File: config.mk
export PLATFORM = asap7
export DESIGN_NAME = axistream_forwarder
export DESIGN_NICKNAME = d
export VERILOG_FILES = /design/src/rtl/axistream_forwarder.sv
export SDC_FILE = /design/constraint.sdc
export NUM_CORES = 1
export LEC_CHECK = 0
export BUFFER_PORTS_ARGS = -buffer_cell BUFx2_ASAP7_75t_R
export CORE_MARGIN = 3
export CORE_UTILIZATION = 42
export CORNER = BC
export DETAILED_ROUTE_END_ITERATION = 8
export PLACE_DENSITY_LB_ADDON = 0.1
export SYNTH_ARGS = -nofsm -noshare
export SYNTH_HDL_FRONTEND = slang
export SYNTH_SLANG_ARGS = --single-unit
File: constraint.sdc
# times in ps, capacitances in fF
create_clock -name clk -period 514 [get_ports clk]
set_clock_uncertainty 20 [all_clocks]
set_input_delay 25.7 -clock clk [delete_from_list [all_inputs] [get_ports clk]]
set_output_delay 25.7 -clock clk [all_outputs]
set_load 1 [all_outputs]
File: src/rtl/axistream_forwarder.sv
// axistream_forwarder: reads an accepted packet out of packet memory and emits it
// as an AXI-Stream master. Reads are credit-limited so that words in flight plus
// words buffered never exceed the 4-entry FIFO, which absorbs TREADY back-pressure.
// Memory timing: a strobe is sampled on the edge after the cycle it is driven, and
// rd_data is valid L = 1 + PESSIMISTIC cycles after that sampling edge.
// Optional feature: define AXISTREAM_FORWARDER_STATS_EN to add the 32-bit pkt_count
// output, which counts forwarder_done pulses (zero-length packets included).
module axistream_forwarder #(
   parameter int DATA_WIDTH  = 128,
   parameter int ADDR_WIDTH  = 8,
   parameter int PESSIMISTIC = 1
) (
   input  logic                  clk,
   input  logic                  rst_n,
   output logic [DATA_WIDTH-1:0] TDATA,
   output logic                  TVALID,
   output logic                  TLAST,
   input  logic                  TREADY,
   output logic [ADDR_WIDTH-1:0] forwarder_rd_addr,
   output logic                  forwarder_rd_en,
   input  logic [DATA_WIDTH-1:0] forwarder_rd_data,
   output logic                  forwarder_done,
   input  logic                  ready_for_forwarder,
   input  logic [ADDR_WIDTH:0]   len_to_forwarder
`ifdef AXISTREAM_FORWARDER_STATS_EN
   ,
   output logic [31:0]           pkt_count
`endif
);

   localparam int LAT    = 1 + PESSIMISTIC;
   localparam int STAGES = LAT;
   localparam int DEPTH  = 4;

   typedef enum logic [1:0] {IDLE, STREAM, FLUSH} state_t;

   typedef struct packed {
      logic                  last;
      logic [DATA_WIDTH-1:0] data;
   } beat_t;

   state_t              state;
   logic [ADDR_WIDTH:0] len_q;
   logic [ADDR_WIDTH:0] issued;
   logic [2:0]          inflight;
   logic [2:0]          count;
   logic [1:0]          wr_ptr;
   logic [1:0]          rd_ptr;
   beat_t               fifo_mem [DEPTH];
   logic [STAGES:0]     vld_pipe;
   logic [STAGES:0]     last_pipe;

   logic                last_now;
   logic                start;
   logic                push;
   logic                pop;
   logic                pop_last;
   logic [3:0]          credits;
   beat_t               head;

   // Credits are the words already requested but not yet handed to the sink.
   assign credits  = {1'b0, inflight} + {1'b0, count};
   assign last_now = (issued == len_q - 1'b1);
   assign start    = (state == IDLE) && ready_for_forwarder && !forwarder_done &&
                     (len_to_forwarder != '0);

   assign forwarder_rd_en   = (state == STREAM) && (issued < len_q) && (credits < 4'd4);
   assign forwarder_rd_addr = issued[ADDR_WIDTH-1:0];

   // vld_pipe[STAGES] lines up with the cycle in which rd_data carries that word.
   assign push     = vld_pipe[STAGES];
   assign head     = fifo_mem[rd_ptr];
   assign TVALID   = (count != 3'd0);
   assign TDATA    = TVALID ? head.data : '0;
   assign TLAST    = TVALID & head.last;
   assign pop      = TVALID & TREADY;
   assign pop_last = pop & head.last;

   // Control: packet acceptance, read issue counting, done pulse on the last pop.
   always_ff @(posedge clk) begin
      if (!rst_n) begin
         state          <= IDLE;
         len_q          <= '0;
         issued         <= '0;
         forwarder_done <= 1'b0;
      end else begin
         forwarder_done <= 1'b0;
         case (state)
            IDLE: begin
               // ready is ignored while done is high so the same buffer is not re-sent
               if (ready_for_forwarder && !forwarder_done) begin
                  if (len_to_forwarder == '0) begin
                     forwarder_done <= 1'b1;
                  end else begin
                     state  <= STREAM;
                     len_q  <= len_to_forwarder;
                     issued <= '0;
                  end
               end
            end
            STREAM: begin
               if (forwarder_rd_en) begin
                  issued <= issued + 1'b1;
                  if (last_now) state <= FLUSH;
               end
            end
            FLUSH: ;
            default: state <= IDLE;
         endcase
         if (pop_last) begin
            forwarder_done <= 1'b1;
            state          <= IDLE;
            issued         <= '0;
         end
      end
   end

   // Return tracking and FIFO bookkeeping; a reset drops everything in flight.
   always_ff @(posedge clk) begin
      if (!rst_n) begin
         vld_pipe  <= '0;
         last_pipe <= '0;
         inflight  <= '0;
         count     <= '0;
         wr_ptr    <= '0;
         rd_ptr    <= '0;
      end else begin
         vld_pipe  <= {vld_pipe[STAGES-1:0], forwarder_rd_en};
         last_pipe <= {last_pipe[STAGES-1:0], last_now};
         inflight  <= start ? 3'd0 : inflight + {2'b0, forwarder_rd_en} - {2'b0, push};
         count     <= count + {2'b0, push} - {2'b0, pop};
         if (push) wr_ptr <= wr_ptr + 2'd1;
         if (pop)  rd_ptr <= rd_ptr + 2'd1;
      end
   end

   // FIFO storage; contents are only observed while count is non-zero.
   always_ff @(posedge clk) begin
      if (push) fifo_mem[wr_ptr] <= {last_pipe[STAGES], forwarder_rd_data};
   end

`ifdef AXISTREAM_FORWARDER_STATS_EN
   // Packet statistics: one count per done pulse, wrapping naturally.
   always_ff @(posedge clk) begin
      if (!rst_n)              pkt_count <= '0;
      else if (forwarder_done) pkt_count <= pkt_count + 32'd1;
   end
`endif

endmodule

-- Word level (Yosys, flattened, before mapping)
Memories as Yosys holds them, arrays and structs flattened. A register that Yosys moved wholly into a read port is not among the register bits.
Cells that the tools add are included.
- bits in registers: 37
- bits in writable memories: 516
- input bits: 141
- output and inout port bits: 140
- logic and storage cells: 70
- memories: 1
- memory list (name ; depth ; width ; rd ports ; clocked after memory_dff ; write ports ; RTL line ; source):
    fifo_mem ; 4 ; 129 ; 1 ; 1 ; 1 ; 49 ; beat_t fifo_mem [DEPTH];
- $add $sub $neg: 9
- $lt $le $gt $ge: 2
- equality and inequality tests: 7
- mux-type cells: 18
- bitwise logic cells: 6
- reductions and logical operators: 17
- operators by type and width (kind ; number):
    2-to-1 mux 128 bit ; 1
    2-to-1 mux 9 bit ; 3
    one-hot mux 9 bit (2 select lines) ; 1
    2-to-1 mux 2 bit ; 6
    adder 9 x 1 -> 9 bit (second input constant) ; 1
    == test 9 bit ; 1
    zero test 9 bit ; 1
    less-than comparator 9 bit ; 1
    nonzero test 9 bit ; 1
    subtractor 9 x 1 -> 9 bit (second input constant) ; 1
    adder 3 x 1 -> 3 bit ; 2
    logical AND 1 bit ; 6
    2-to-1 mux 1 bit ; 6
    != test 2 bit (second input constant) ; 3
    one-hot mux 2 bit (3 select lines) ; 1
    subtractor 3 x 1 -> 3 bit ; 2
    AND reduction 5 bit ; 1
    adder 2 x 1 -> 2 bit (second input constant) ; 2
    adder 3 x 3 -> 4 bit ; 1
    less-than comparator 4 x 3 -> 1 bit (second input constant) ; 1
    AND reduction 4 bit ; 1
    OR reduction 2 bit ; 2
    AND 1 bit ; 3
    inverter 1 bit ; 3
    8 further kinds ; 8

-- Logic depth before layout (Yosys ltp)
Gate-level depths: netlist of the first run.
- depth after elaboration: 5
- depth in mapped cells: 12
- depth with buffers taken out: 11

-- Least setup slack after synthesis of the first run
Ideal clock, no wire load.
- kind: register to register
- from: register len_q[1]
- to: register inflight[2]
- arrival: 253.0 ps
- path slack: 225.7 ps
- stages on the path, launching flop included: 12
- clock period less this slack: 288.3 ps
- cells stage by stage: DFFHQNx1 -> INVx1 -> OA211x2 -> OAI22x1 -> AO221x1 -> AO21x2 -> INVx2 -> AND2x2 -> FAx1 -> XNOR2x2 -> XNOR2x2 -> AND3x1
- longest elaborated chain between the ends: 5
- RTL lines (what ; RTL line ; source):
    from (decl) ; 43 ; logic [ADDR_WIDTH:0] len_q;
    from (signal assigned) ; 96 ; len_q <= len_to_forwarder;
    less-than comparator 9 bit ; 67 ; assign forwarder_rd_en = (state == STREAM) && (issued < len_q) && (credits < 4'd4);
    logical AND 1 bit (2 in a row) ; 67 ;
    net forwarder_rd_en ; 20 ; output logic forwarder_rd_en,
    adder 3 x 1 -> 3 bit ; 130 ; inflight <= start ? 3'd0 : inflight + {2'b0, forwarder_rd_en} - {2'b0, push};
    subtractor 3 x 1 -> 3 bit ; 130 ;
    to (signal assigned) ; 130 ;
    to (decl) ; 45 ; logic [2:0] inflight;
The timed path passes the listed nets, and every way through them passes these cells.
A chain may end at the register's enable or synchronous reset.

==> flow_metrics.env, run 1 <==
export IMPL_outcome="finished with violations"
export IMPL_violations="max-slew violations"
export IMPL_drtAntennaViolNets=0
export IMPL_via_count=28320
export IMPL_ff2ff_path_depth=6
export IMPL_tightest_slew_ps=439.7
export IMPL_synth_ff_type="DFFHQNx1"
export IMPL_min_path_cells=7
export IMPL_cts_buffer_depth=3
export IMPL_die_width_um=35.53
export IMPL_final_util_pct=53.83
export IMPL_crit_path_start_kind="register"
export IMPL_grt_pass1_wl_mm=13.59
export IMPL_r2r_end="fifo_mem[1][41]$_DFFE_PP_"
export IMPL_fillers=4496
export IMPL_rsz0062_at_grt="no"
export IMPL_netlist_area_sq_um=366.3
export IMPL_min_from="forwarder_rd_data[57]"
export IMPL_grt_max_degree=130
export IMPL_root_buffer="BUFx8"
export IMPL_initial_core_util_pct=42.60
export IMPL_post_route_min_period_ps=418.4
export IMPL_first_iter_violations=546
export IMPL_max_vdd_ir_drop_mv=3.872
export IMPL_critPathMaxFanout=107
export IMPL_wirelength_mm=9.105
export IMPL_drv_cap=0
export IMPL_core_area_sq_um=859.8
export IMPL_gp_congestion=0.5483
export IMPL_synth_seq_area_share_pct=44.19
export IMPL_ys_warn_count=1
export IMPL_setup_viol=0
export IMPL_rrSetupSlack_ps=113
export IMPL_die_area_sq_um=1262
export IMPL_cts_made_buffers=30
export IMPL_grt_pass1_vias=25760
export IMPL_p_leak_nw=310.2
export IMPL_clk_latency_ps=81
export IMPL_pre_cts_ws_ps=194.3
export IMPL_antenna_cells=0
export IMPL_die_h_um=35.53
export IMPL_drv_slew=70
export IMPL_yosysTopAreaCellShare_pct=44.19
export IMPL_area_growth_pct=26.36
export IMPL_hp_class="in -> reg"
export IMPL_pwr_density_cell_nw_per_um2=12560
export IMPL_grt_overflow=0
export IMPL_hold_end="fifo_mem[1][57]$_DFFE_PP_"
export IMPL_hold_viol_final=0
export IMPL_dp_hpwl_mm=5.303
export IMPL_port_buffers=280
export IMPL_drive_gt1_share_pct=47.35
export IMPL_async_flop_share_pct=0
export IMPL_synthTopCellsByCount="DFFHQNx1 (555), AO21x1 (527), NOR2x1 (396)"
export IMPL_crit_type="reg -> out"
export IMPL_clk_pin_slew_ps=20
export IMPL_tns_ps=0
export IMPL_synth_nets=3068
export IMPL_slew_headroom_pct=-37.40
export IMPL_syn_avg_cell_area_sq_um=0.1252
export IMPL_gr_usage_all_layers_pct=8.155
export IMPL_worstPathArrival_ps=373
export IMPL_ys_top_cells_by_area="DFFHQNx1 (44%), AO21x1 (13%), NOR2x1 (9.5%)"
export IMPL_fmax_mhz=2390
export IMPL_rows=108
export IMPL_end_kind="primary output"
export IMPL_drcViolationCount=0
export IMPL_synthCells=2925
export IMPL_layout_nets=4098
export IMPL_io_pins=281
export IMPL_vias_per_cell=6.667
export IMPL_crit_reg2reg_launch="vld_pipe[2]$_SDFF_PN0_"
export IMPL_clkSinkCount=555
export IMPL_firstDrtPassIters=4
export IMPL_final_period_utilization_pct=81.39
export IMPL_htree_levels=1
export IMPL_yosysUniqueCellTypes=37
export IMPL_cts_tree="built"
export IMPL_crit_required_ps=468
export IMPL_ys_ff_latch=555
export IMPL_setup_ws_ps=95.64
export IMPL_routedWlPerCell_um=2.143
export IMPL_yosysTopAreaCell="DFFHQNx1"
export IMPL_yosysMostFrequentCell="DFFHQNx1"
[worst max-delay path by stage]
stage                          startpoint                     end  slack [ps]  cells past startpoint
floorplan           len_q[1]$_SDFFE_PN0P_  inflight[2]$_SDFF_PP0_         226                     11
global placement    len_q[1]$_SDFFE_PN0P_  inflight[2]$_SDFF_PP0_         195                     11
detailed placement  len_q[1]$_SDFFE_PN0P_  inflight[2]$_SDFF_PP0_         194                     11
CTS                              register               TDATA[85]         129                      4
global route                     register               TDATA[91]          90                      4
finish                           register               TDATA[91]          96                      4
[registers in the layout, indices dropped and copies added, names as in the netlist, named ones only]
name	count
count	3
vld_pipe	3
last_pipe	3
issued	9
len_q	9
fifo_mem	516
wr_ptr	2
forwarder_done	1
state	2
inflight	3
rd_ptr	2
[critical path, cell delays in order, from the launching register on]
cell and delay, ps:
DFFHQNx3 89, BUFx6f 40, OA211x2 59, OA21x2 18, BUFx2 15
[repair_timing]
action	4_1_cts	5_1_grt
hold buffers	668	253
endpoints found under the hold margin	543	182
setup buffers	0	0
resized for setup	0	0
[cell families (layout without fill, tap and decap cells)]
family,count (synthesis),after routing,share of synthesized area (%)
flops,555,555,44.19
fa+ha+maj,5,5,0.2189
xor+xnor,18,18,0.7961
buf+inv,525,1577,8.188
simple gates,862,862,20.70
compound gates,960,960,25.91
[final cells by class]
class                           instances  area, sq um  share of cell area [%]
Sequential cell                       555        161.9                   34.98
Inverter                              291        12.85                   2.775
Clock buffer                           45        12.83                   2.772
Multi-Input combinational cell       1845        174.9                   37.80
Clock inverter                          9        1.035                  0.2237
Tap cell                              271        7.902                   1.707
Timing Repair Buffer                 1232        91.37                   19.74
[layout by cell type, fill, tap and decap left out, types with 7 or more instances in the layout]
cell	instances
BUFx3	12
NAND2x1	275
AND3x1	13
AO21x1	527
AND2x2	144
BUFx12	7
OA21x2	142
XNOR2x2	11
OR3x1	9
AO32x1	8
INVx1	285
BUFx16f	28
AND4x1	7
BUFx2	1203
OA211x2	271
BUFx6f	19
DFFHQNx1	553
NOR2x1	396
[per-stage QoR]
stage	cell area (sq um)	total power, mW	cells	hold slack (ps)
2_1_floorplan	366.3	3.876	2925	9.277
3_3_place_gp	381.8	4.350	3273	13.03
3_5_place_dp	381.8	4.362	3273	13.05
4_1_cts	444.4	5.800	3995	-61.22
5_1_grt	462.8	6.013	4248	0.9483
6_report	462.8	5.813	4248	1.275
[power breakdown]
group	internal [mW]	switching, mW	leakage [nW]
clock network	0.725	0.603	13.5
registers	2.07	0.216	90.6
logic	1.30	0.895	206
total	4.10	1.71	310
[routing by layer]
layer  vias up  track usage [%]  wire length (um)
M4         208            2.386               728
M7           -                0                 0
M3        1135            16.55              4335
M6           0                0                 0
M2       15340            18.64              3711
M5           2            1.926               330
M1       11640                -                 -
(Power assumes the default switching activity.)
==> run 2: changes to the inputs <==
- clock period: 514 -> 420 ps (I/O delays scaled with it)
==> run 2 against run 1 <==
  * The flow now finishes without violations
  * Die area is the same
  * Power increased by 22%
  * Register-to-register slack worse by 28 ps
  * Sequential share of layout area down 0.52 points
  * Clock power grew 17%
  * Final cell count rose by 2.4%
  * Hold slack better by 2.3 ps
  * Combinational power up 23%
  * First-iteration DRC count up 2.4%
  * Sequential power increased by 22%
  * Critical endpoint is now TDATA[74]
==> flow_metrics.env, run 2 (synthesized netlist as in run 1, its figures left out) <==
export IMPL_setup_viol=0
export IMPL_core_area_sq_um=859.8
export IMPL_final_period_utilization_pct=94.48
export IMPL_cts_resized=0
export IMPL_top_regs="fifo_mem (516), issued (9), len_q (9)"
export IMPL_largest_register="fifo_mem"
export IMPL_crit_required_ps=379
export IMPL_dp_hpwl_mm=5.420
export IMPL_area_growth_pct=28.26
export IMPL_crit_type="reg -> out"
export IMPL_grt_max_degree=129
export IMPL_p_leak_nw=314.8
export IMPL_final_cell_mix="BUFx2 (1,300), DFFHQNx1 (553), AO21x1 (527)"
export IMPL_hp_class="in -> reg"
export IMPL_die_h_um=35.53
export IMPL_routedWlPerCell_um=2.151
export IMPL_outcome="completed"
export IMPL_drcViolationCount=0
export IMPL_worstPathArrival_ps=356
export IMPL_drv_slew=0
export IMPL_tightest_slew_ps=237.5
export IMPL_die_width_um=35.53
export IMPL_fmax_mhz=2520
export IMPL_register_area_sq_um=161.9
export IMPL_antenna_cells=0
export IMPL_via_count=29220
export IMPL_slew_headroom_pct=25.77
export IMPL_layout_nets=4203
export IMPL_cts_made_buffers=30
export IMPL_instances_no_fill=4351
export IMPL_end_kind="primary output"
export IMPL_first_iter_violations=559
export IMPL_crit_path_start_kind="register"
export IMPL_max_vdd_ir_drop_mv=8.629
export IMPL_io_pins=281
export IMPL_gp_congestion=0.5500
export IMPL_drv_cap=0
export IMPL_grt_pass1_vias=26300
export IMPL_cts_buffer_depth=3
export IMPL_htree_levels=1
export IMPL_firstDrtPassIters=4
export IMPL_drtAntennaViolNets=0
export IMPL_vias_per_cell=6.716
export IMPL_grt_pass1_wl_mm=13.86
export IMPL_rsz0062_at_grt="no"
export IMPL_post_route_min_period_ps=396.8
export IMPL_final_common_cell="BUFx2"
export IMPL_clk_latency_ps=80
export IMPL_initial_core_util_pct=42.60
export IMPL_wirelength_mm=9.360
export IMPL_cts_tree="built"
export IMPL_tns_ps=0
export IMPL_largest_reg_flops=516
export IMPL_root_buffer="BUFx8"
export IMPL_die_area_sq_um=1262
export IMPL_critPathMaxFanout=89
export IMPL_drive_gt1_share_pct=48.68
export IMPL_clkSinkCount=555
export IMPL_port_buffers=280
export IMPL_rows=108
export IMPL_gr_usage_all_layers_pct=8.324
export IMPL_clk_pin_slew_ps=15
export IMPL_hold_viol_final=0
export IMPL_multi_input_area_sq_um=174.9
export IMPL_grt_overflow=0
export IMPL_fillers=4496
export IMPL_pwr_density_cell_nw_per_um2=15040
export IMPL_dpl_cell_count=3283
export IMPL_post_cts_repair_setup_buffers=0
-- run 2: cell types whose count changed in the layout (fill, tap and decap cells not counted), sizes merged --
cell  previous run  this run
BUF           1277      1381
INV            299       298
-- run 2: stage by stage --
| step | setup slack (ps) | power [mW] | hold WS [ps] | utilization (%) | cell area, sq um |
|---|---|---|---|---|---|
| 2_1_floorplan | 131.7 | 4.744 | 4.577 | - | 366.3 |
| 4_1_cts | 63.07 | 7.002 | -66.24 | 51.71 | 444.6 |
| 3_3_place_gp | 102.4 | 5.315 | 13.00 | 44.52 | 382.8 |
| 6_report | 23.17 | 7.064 | 3.599 | 54.64 | 469.8 |
| 5_1_grt | 15.57 | 7.301 | -1.407 | 54.64 | 469.8 |
| 3_5_place_dp | 99.59 | 5.328 | 13.33 | 44.52 | 382.8 |
-- run 2: worst paths after layout --
check                           slack, ps  cells after the start                   endpoint                   start
worst max-delay path                   23                      4                  TDATA[74]                register
worst min-delay path                    4                      7  fifo_mem[1][40]$_DFFE_PP_   forwarder_rd_data[40]
worst max register to register         85                     12     inflight[2]$_SDFF_PP0_   len_q[1]$_SDFFE_PN0P_
worst min register to register         13                      1     vld_pipe[2]$_SDFF_PN0_  vld_pipe[1]$_SDFF_PN0_
-- run 2: report_power, final --
group          internal, mW  switching [mW]  total (mW)
clock                 0.815           0.733        1.55
combinational          1.60            1.11        2.71
sequential             2.54           0.267        2.80
total                  4.96            2.11        7.06
-- run 2: worst max-delay path, cell delays in order, from the launching register on --
cell      delay, ps
DFFHQNx3         76
BUFx6f           36
OA211x2          59
OA21x2           20
BUFx2            16
-- run 2: repair_timing --
action                     4_1_cts  5_1_grt
hold buffers                   670      346
setup endpoints to repair        0        0
hold endpoints to repair       543      206
-- run 2: area by class of cell --
| class | count | share of cell area [%] |
|---|---|---|
| multi-input combinational | 1845 | 37.24 |
| sequential | 555 | 34.46 |
| timing repair buffer | 1337 | 21.14 |
| inverter | 291 | 2.734 |
| clock buffer | 44 | 2.539 |
| tap | 271 | 1.682 |
| clock inverter | 8 | 0.2110 |
-- run 2: per-layer routing --
metal | up-vias | track usage (%) | wire length (um)
M7 | - | 0 | 0
M5 | 0 | 1.948 | 314
M4 | 216 | 2.245 | 754
M2 | 15850 | 19.06 | 3720
M1 | 11850 | - | -
M3 | 1309 | 17.03 | 4571
M6 | 0 | 0 | 0
==> run 3: changes to the inputs <==
- ABC_AREA: not set -> 1
==> run 3 against run 2 <==
  * Hold slack got worse by 2.1 ps
  * Sequential share of layout area rose by 0.66 points
  * Global-route usage barely moved
  * Combinational power rose by 16%
  * Critical path depth rose by 1
  * Worst setup slack improved by 15 ps
  * Area after synthesis fell by 1.6%
  * Die area fell by 1.3%
==> flow_metrics.env, run 3 <==
export IMPL_synth_ff_type="DFFHQNx1"
export IMPL_gp_congestion=0.5675
export IMPL_rows=107
export IMPL_cts_tree="built"
export IMPL_yosysTopAreaCell="DFFHQNx1"
export IMPL_p_sw_share_pct=32.08
export IMPL_final_cell_mix="BUFx2 (1,238), DFFHQNx1 (553), NAND2x1 (546)"
export IMPL_top_regs="fifo_mem (516), issued (9), len_q (9)"
export IMPL_ys_top_cells_by_area="DFFHQNx1 (45%), OA21x2 (15%), NAND2x1 (13%)"
export IMPL_ff2ff_path_depth=6
export IMPL_total_power_mw=7.553
export IMPL_r2r_end="fifo_mem[0][49]$_DFFE_PP_"
export IMPL_core_area_sq_um=845.6
export IMPL_gr_usage_all_layers_pct=8.359
export IMPL_routedWlPerCell_um=2.266
export IMPL_drive_gt1_share_pct=50.79
export IMPL_initial_core_util_pct=42.64
export IMPL_hold_viol_final=0
export IMPL_drtAntennaViolNets=0
export IMPL_grt_pass1_vias=25130
export IMPL_htree_levels=1
export IMPL_fmax_mhz=2621
export IMPL_crit_reg2reg_launch="wr_ptr[1]$_SDFFE_PN0P_"
export IMPL_p_seq_share_pct=36.9
export IMPL_drcViolationCount=0
export IMPL_synthTopCellsByCount="DFFHQNx1 (555), NAND2x1 (548), OA21x2 (535)"
export IMPL_die_area_sq_um=1246
export IMPL_synth_seq_area_share_pct=44.89
export IMPL_worstPathArrival_ps=341
export IMPL_crit_path_start_kind="register"
export IMPL_die_h_um=35.30
export IMPL_pre_cts_ws_ps=133.4
export IMPL_min_from="forwarder_rd_data[44]"
export IMPL_pwr_density_cell_nw_per_um2=16390
export IMPL_tightest_slew_ps=283.3
export IMPL_first_iter_violations=418
export IMPL_crit_required_ps=379
export IMPL_grt_pass1_wl_mm=13.69
export IMPL_yosysTopAreaCellShare_pct=44.89
export IMPL_instances_no_fill=4078
export IMPL_rrSetupSlack_ps=103
export IMPL_hold_end="fifo_mem[0][44]$_DFFE_PP_"
export IMPL_layout_nets=3929
export IMPL_final_period_utilization_pct=90.84
export IMPL_slew_headroom_pct=11.46
export IMPL_synth_nets=2842
export IMPL_cts_buffer_depth=3
export IMPL_largest_register="fifo_mem"
export IMPL_p_leak_nw=289.9
export IMPL_vias_per_cell=6.972
export IMPL_max_vdd_ir_drop_mv=6.721
export IMPL_fillers=4295
export IMPL_rsz0062_at_grt="no"
export IMPL_comb_power_share_pct=41.7
export IMPL_cts_resized=0
export IMPL_tns_ps=0
export IMPL_die_width_um=35.30
export IMPL_whs_ps=1.547
export IMPL_yosysMostFrequentCell="DFFHQNx1"
export IMPL_ys_warn_count=1
export IMPL_firstDrtPassIters=4
export IMPL_drv_slew=0
export IMPL_critPathMaxFanout=100
export IMPL_design_area_sq_um=460.9
export IMPL_grt_overflow=0
export IMPL_io_pins=281
export IMPL_clockPowerShare_pct=21.4
export IMPL_dpl_cell_count=3066
export IMPL_hp_class="in -> reg"
export IMPL_ys_ff_latch=555
export IMPL_setup_ws_ps=38.49
export IMPL_async_flop_share_pct=0
export IMPL_yosysUniqueCellTypes=32
export IMPL_antenna_cells=0
export IMPL_power_internal_mw=5.130
export IMPL_crit_type="reg -> out"
export IMPL_clkSinkCount=555
export IMPL_post_route_min_period_ps=381.5
export IMPL_power_switching_mw=2.423
export IMPL_post_dp_cell_area_sq_um=377.5
export IMPL_wirelength_mm=9.242
export IMPL_final_common_cell="BUFx2"
export IMPL_end_kind="primary output"
export IMPL_via_count=28430
export IMPL_outcome="completed"
export IMPL_port_buffers=280
export IMPL_clk_pin_slew_ps=15
export IMPL_drv_cap=0
export IMPL_syn_avg_cell_area_sq_um=0.1336
export IMPL_final_util_pct=54.51
export IMPL_dp_hpwl_mm=5.525
export IMPL_root_buffer="BUFx8"
export IMPL_min_path_cells=7
export IMPL_setup_viol=0
export IMPL_cts_made_buffers=30
export IMPL_largest_reg_flops=516
export IMPL_clk_latency_ps=78
export IMPL_netlist_area_sq_um=360.5
export IMPL_area_growth_pct=27.85
export IMPL_grt_max_degree=130
export IMPL_synthCells=2699
run 3: cell count changes in the layout (fill, tap and decap cells not counted), sizes merged, moves of 12 or more:
cell   delta
AND2    -135
OAI21    +12
OA211   -267
NOR2    -365
BUF      -49
NAND2   +277
AOI21   +141
OA21    +393
INV     -245
run 3: per-layer routing:
| metal | global-route usage, % | wire length (um) | vias up | part of all wire (%) |
|---|---|---|---|---|
| M1 | - | - | 11280 | - |
| M7 | 0 | 0 | - | 0 |
| M5 | 1.539 | 298 | 2 | 3.2 |
| M2 | 18.97 | 3649 | 15650 | 39 |
| M4 | 2.691 | 826 | 212 | 8.9 |
| M6 | 0 | 3 | 0 | 0.032 |
| M3 | 17.23 | 4464 | 1293 | 48 |
run 3: power groups by stage:
stage	Combinational, mW	Sequential, mW	Clock, mW
after floorplan	2.18	2.83	0
after global placement	2.88	2.86	0
after detailed placement	2.90	2.86	0
after CTS	3.08	2.79	1.63
after global routing	3.32	2.80	1.69
final	3.15	2.79	1.61
run 3: cells by family (layout without fill, tap and decap cells):
logic type,count (synthesis),after routing,share of synthesized area (%)
AO/OA/AOI/OAI,1217,1217,33.01
XOR/XNOR,19,19,0.8493
adder cells (fa/ha/maj),5,5,0.2224
buffers and inverters,274,1385,5.298
flip-flops,555,555,44.89
AND/OR/NAND/NOR,629,629,15.72
run 3: how the worst max path moves through the flow:
stage,startpoint,depth (start not counted),slack [ps],to
floorplan,len_q[0]$_SDFFE_PN0P_,14,132,inflight[2]$_SDFF_PP0_
global placement,register,8,129,issued[0]$_SDFFE_PP0P_
detailed placement,register,8,133,issued[0]$_SDFFE_PP0P_
CTS,count[0]$_SDFF_PN0_,4,51,TDATA[72]
global route,register,6,30,TDATA[13]
finish,register,5,38,TDATA[48]
run 3: worst max-delay path: stages, from the launching register on:
cell and delay (ps):
DFFHQNx3 61, BUFx6f 25, AO21x1 43, AO21x1 18
AOI21x1 9, BUFx2 19
run 3: repair_timing:
item,in CTS,in global routing
hold endpoints to repair,549,213
setup buffers,0,0
hold buffers,627,329
run 3: cell type report:
class	instances	area, sq um	share of cell area, %
Clock inverter	11	0.9040	0.1961
Clock buffer	45	12.77	2.771
Timing Repair Buffer	1287	95.62	20.75
Multi-Input combinational cell	1870	179.9	39.03
Sequential cell	555	161.9	35.12
Tap cell	268	7.815	1.696
Inverter	42	2.027	0.4397
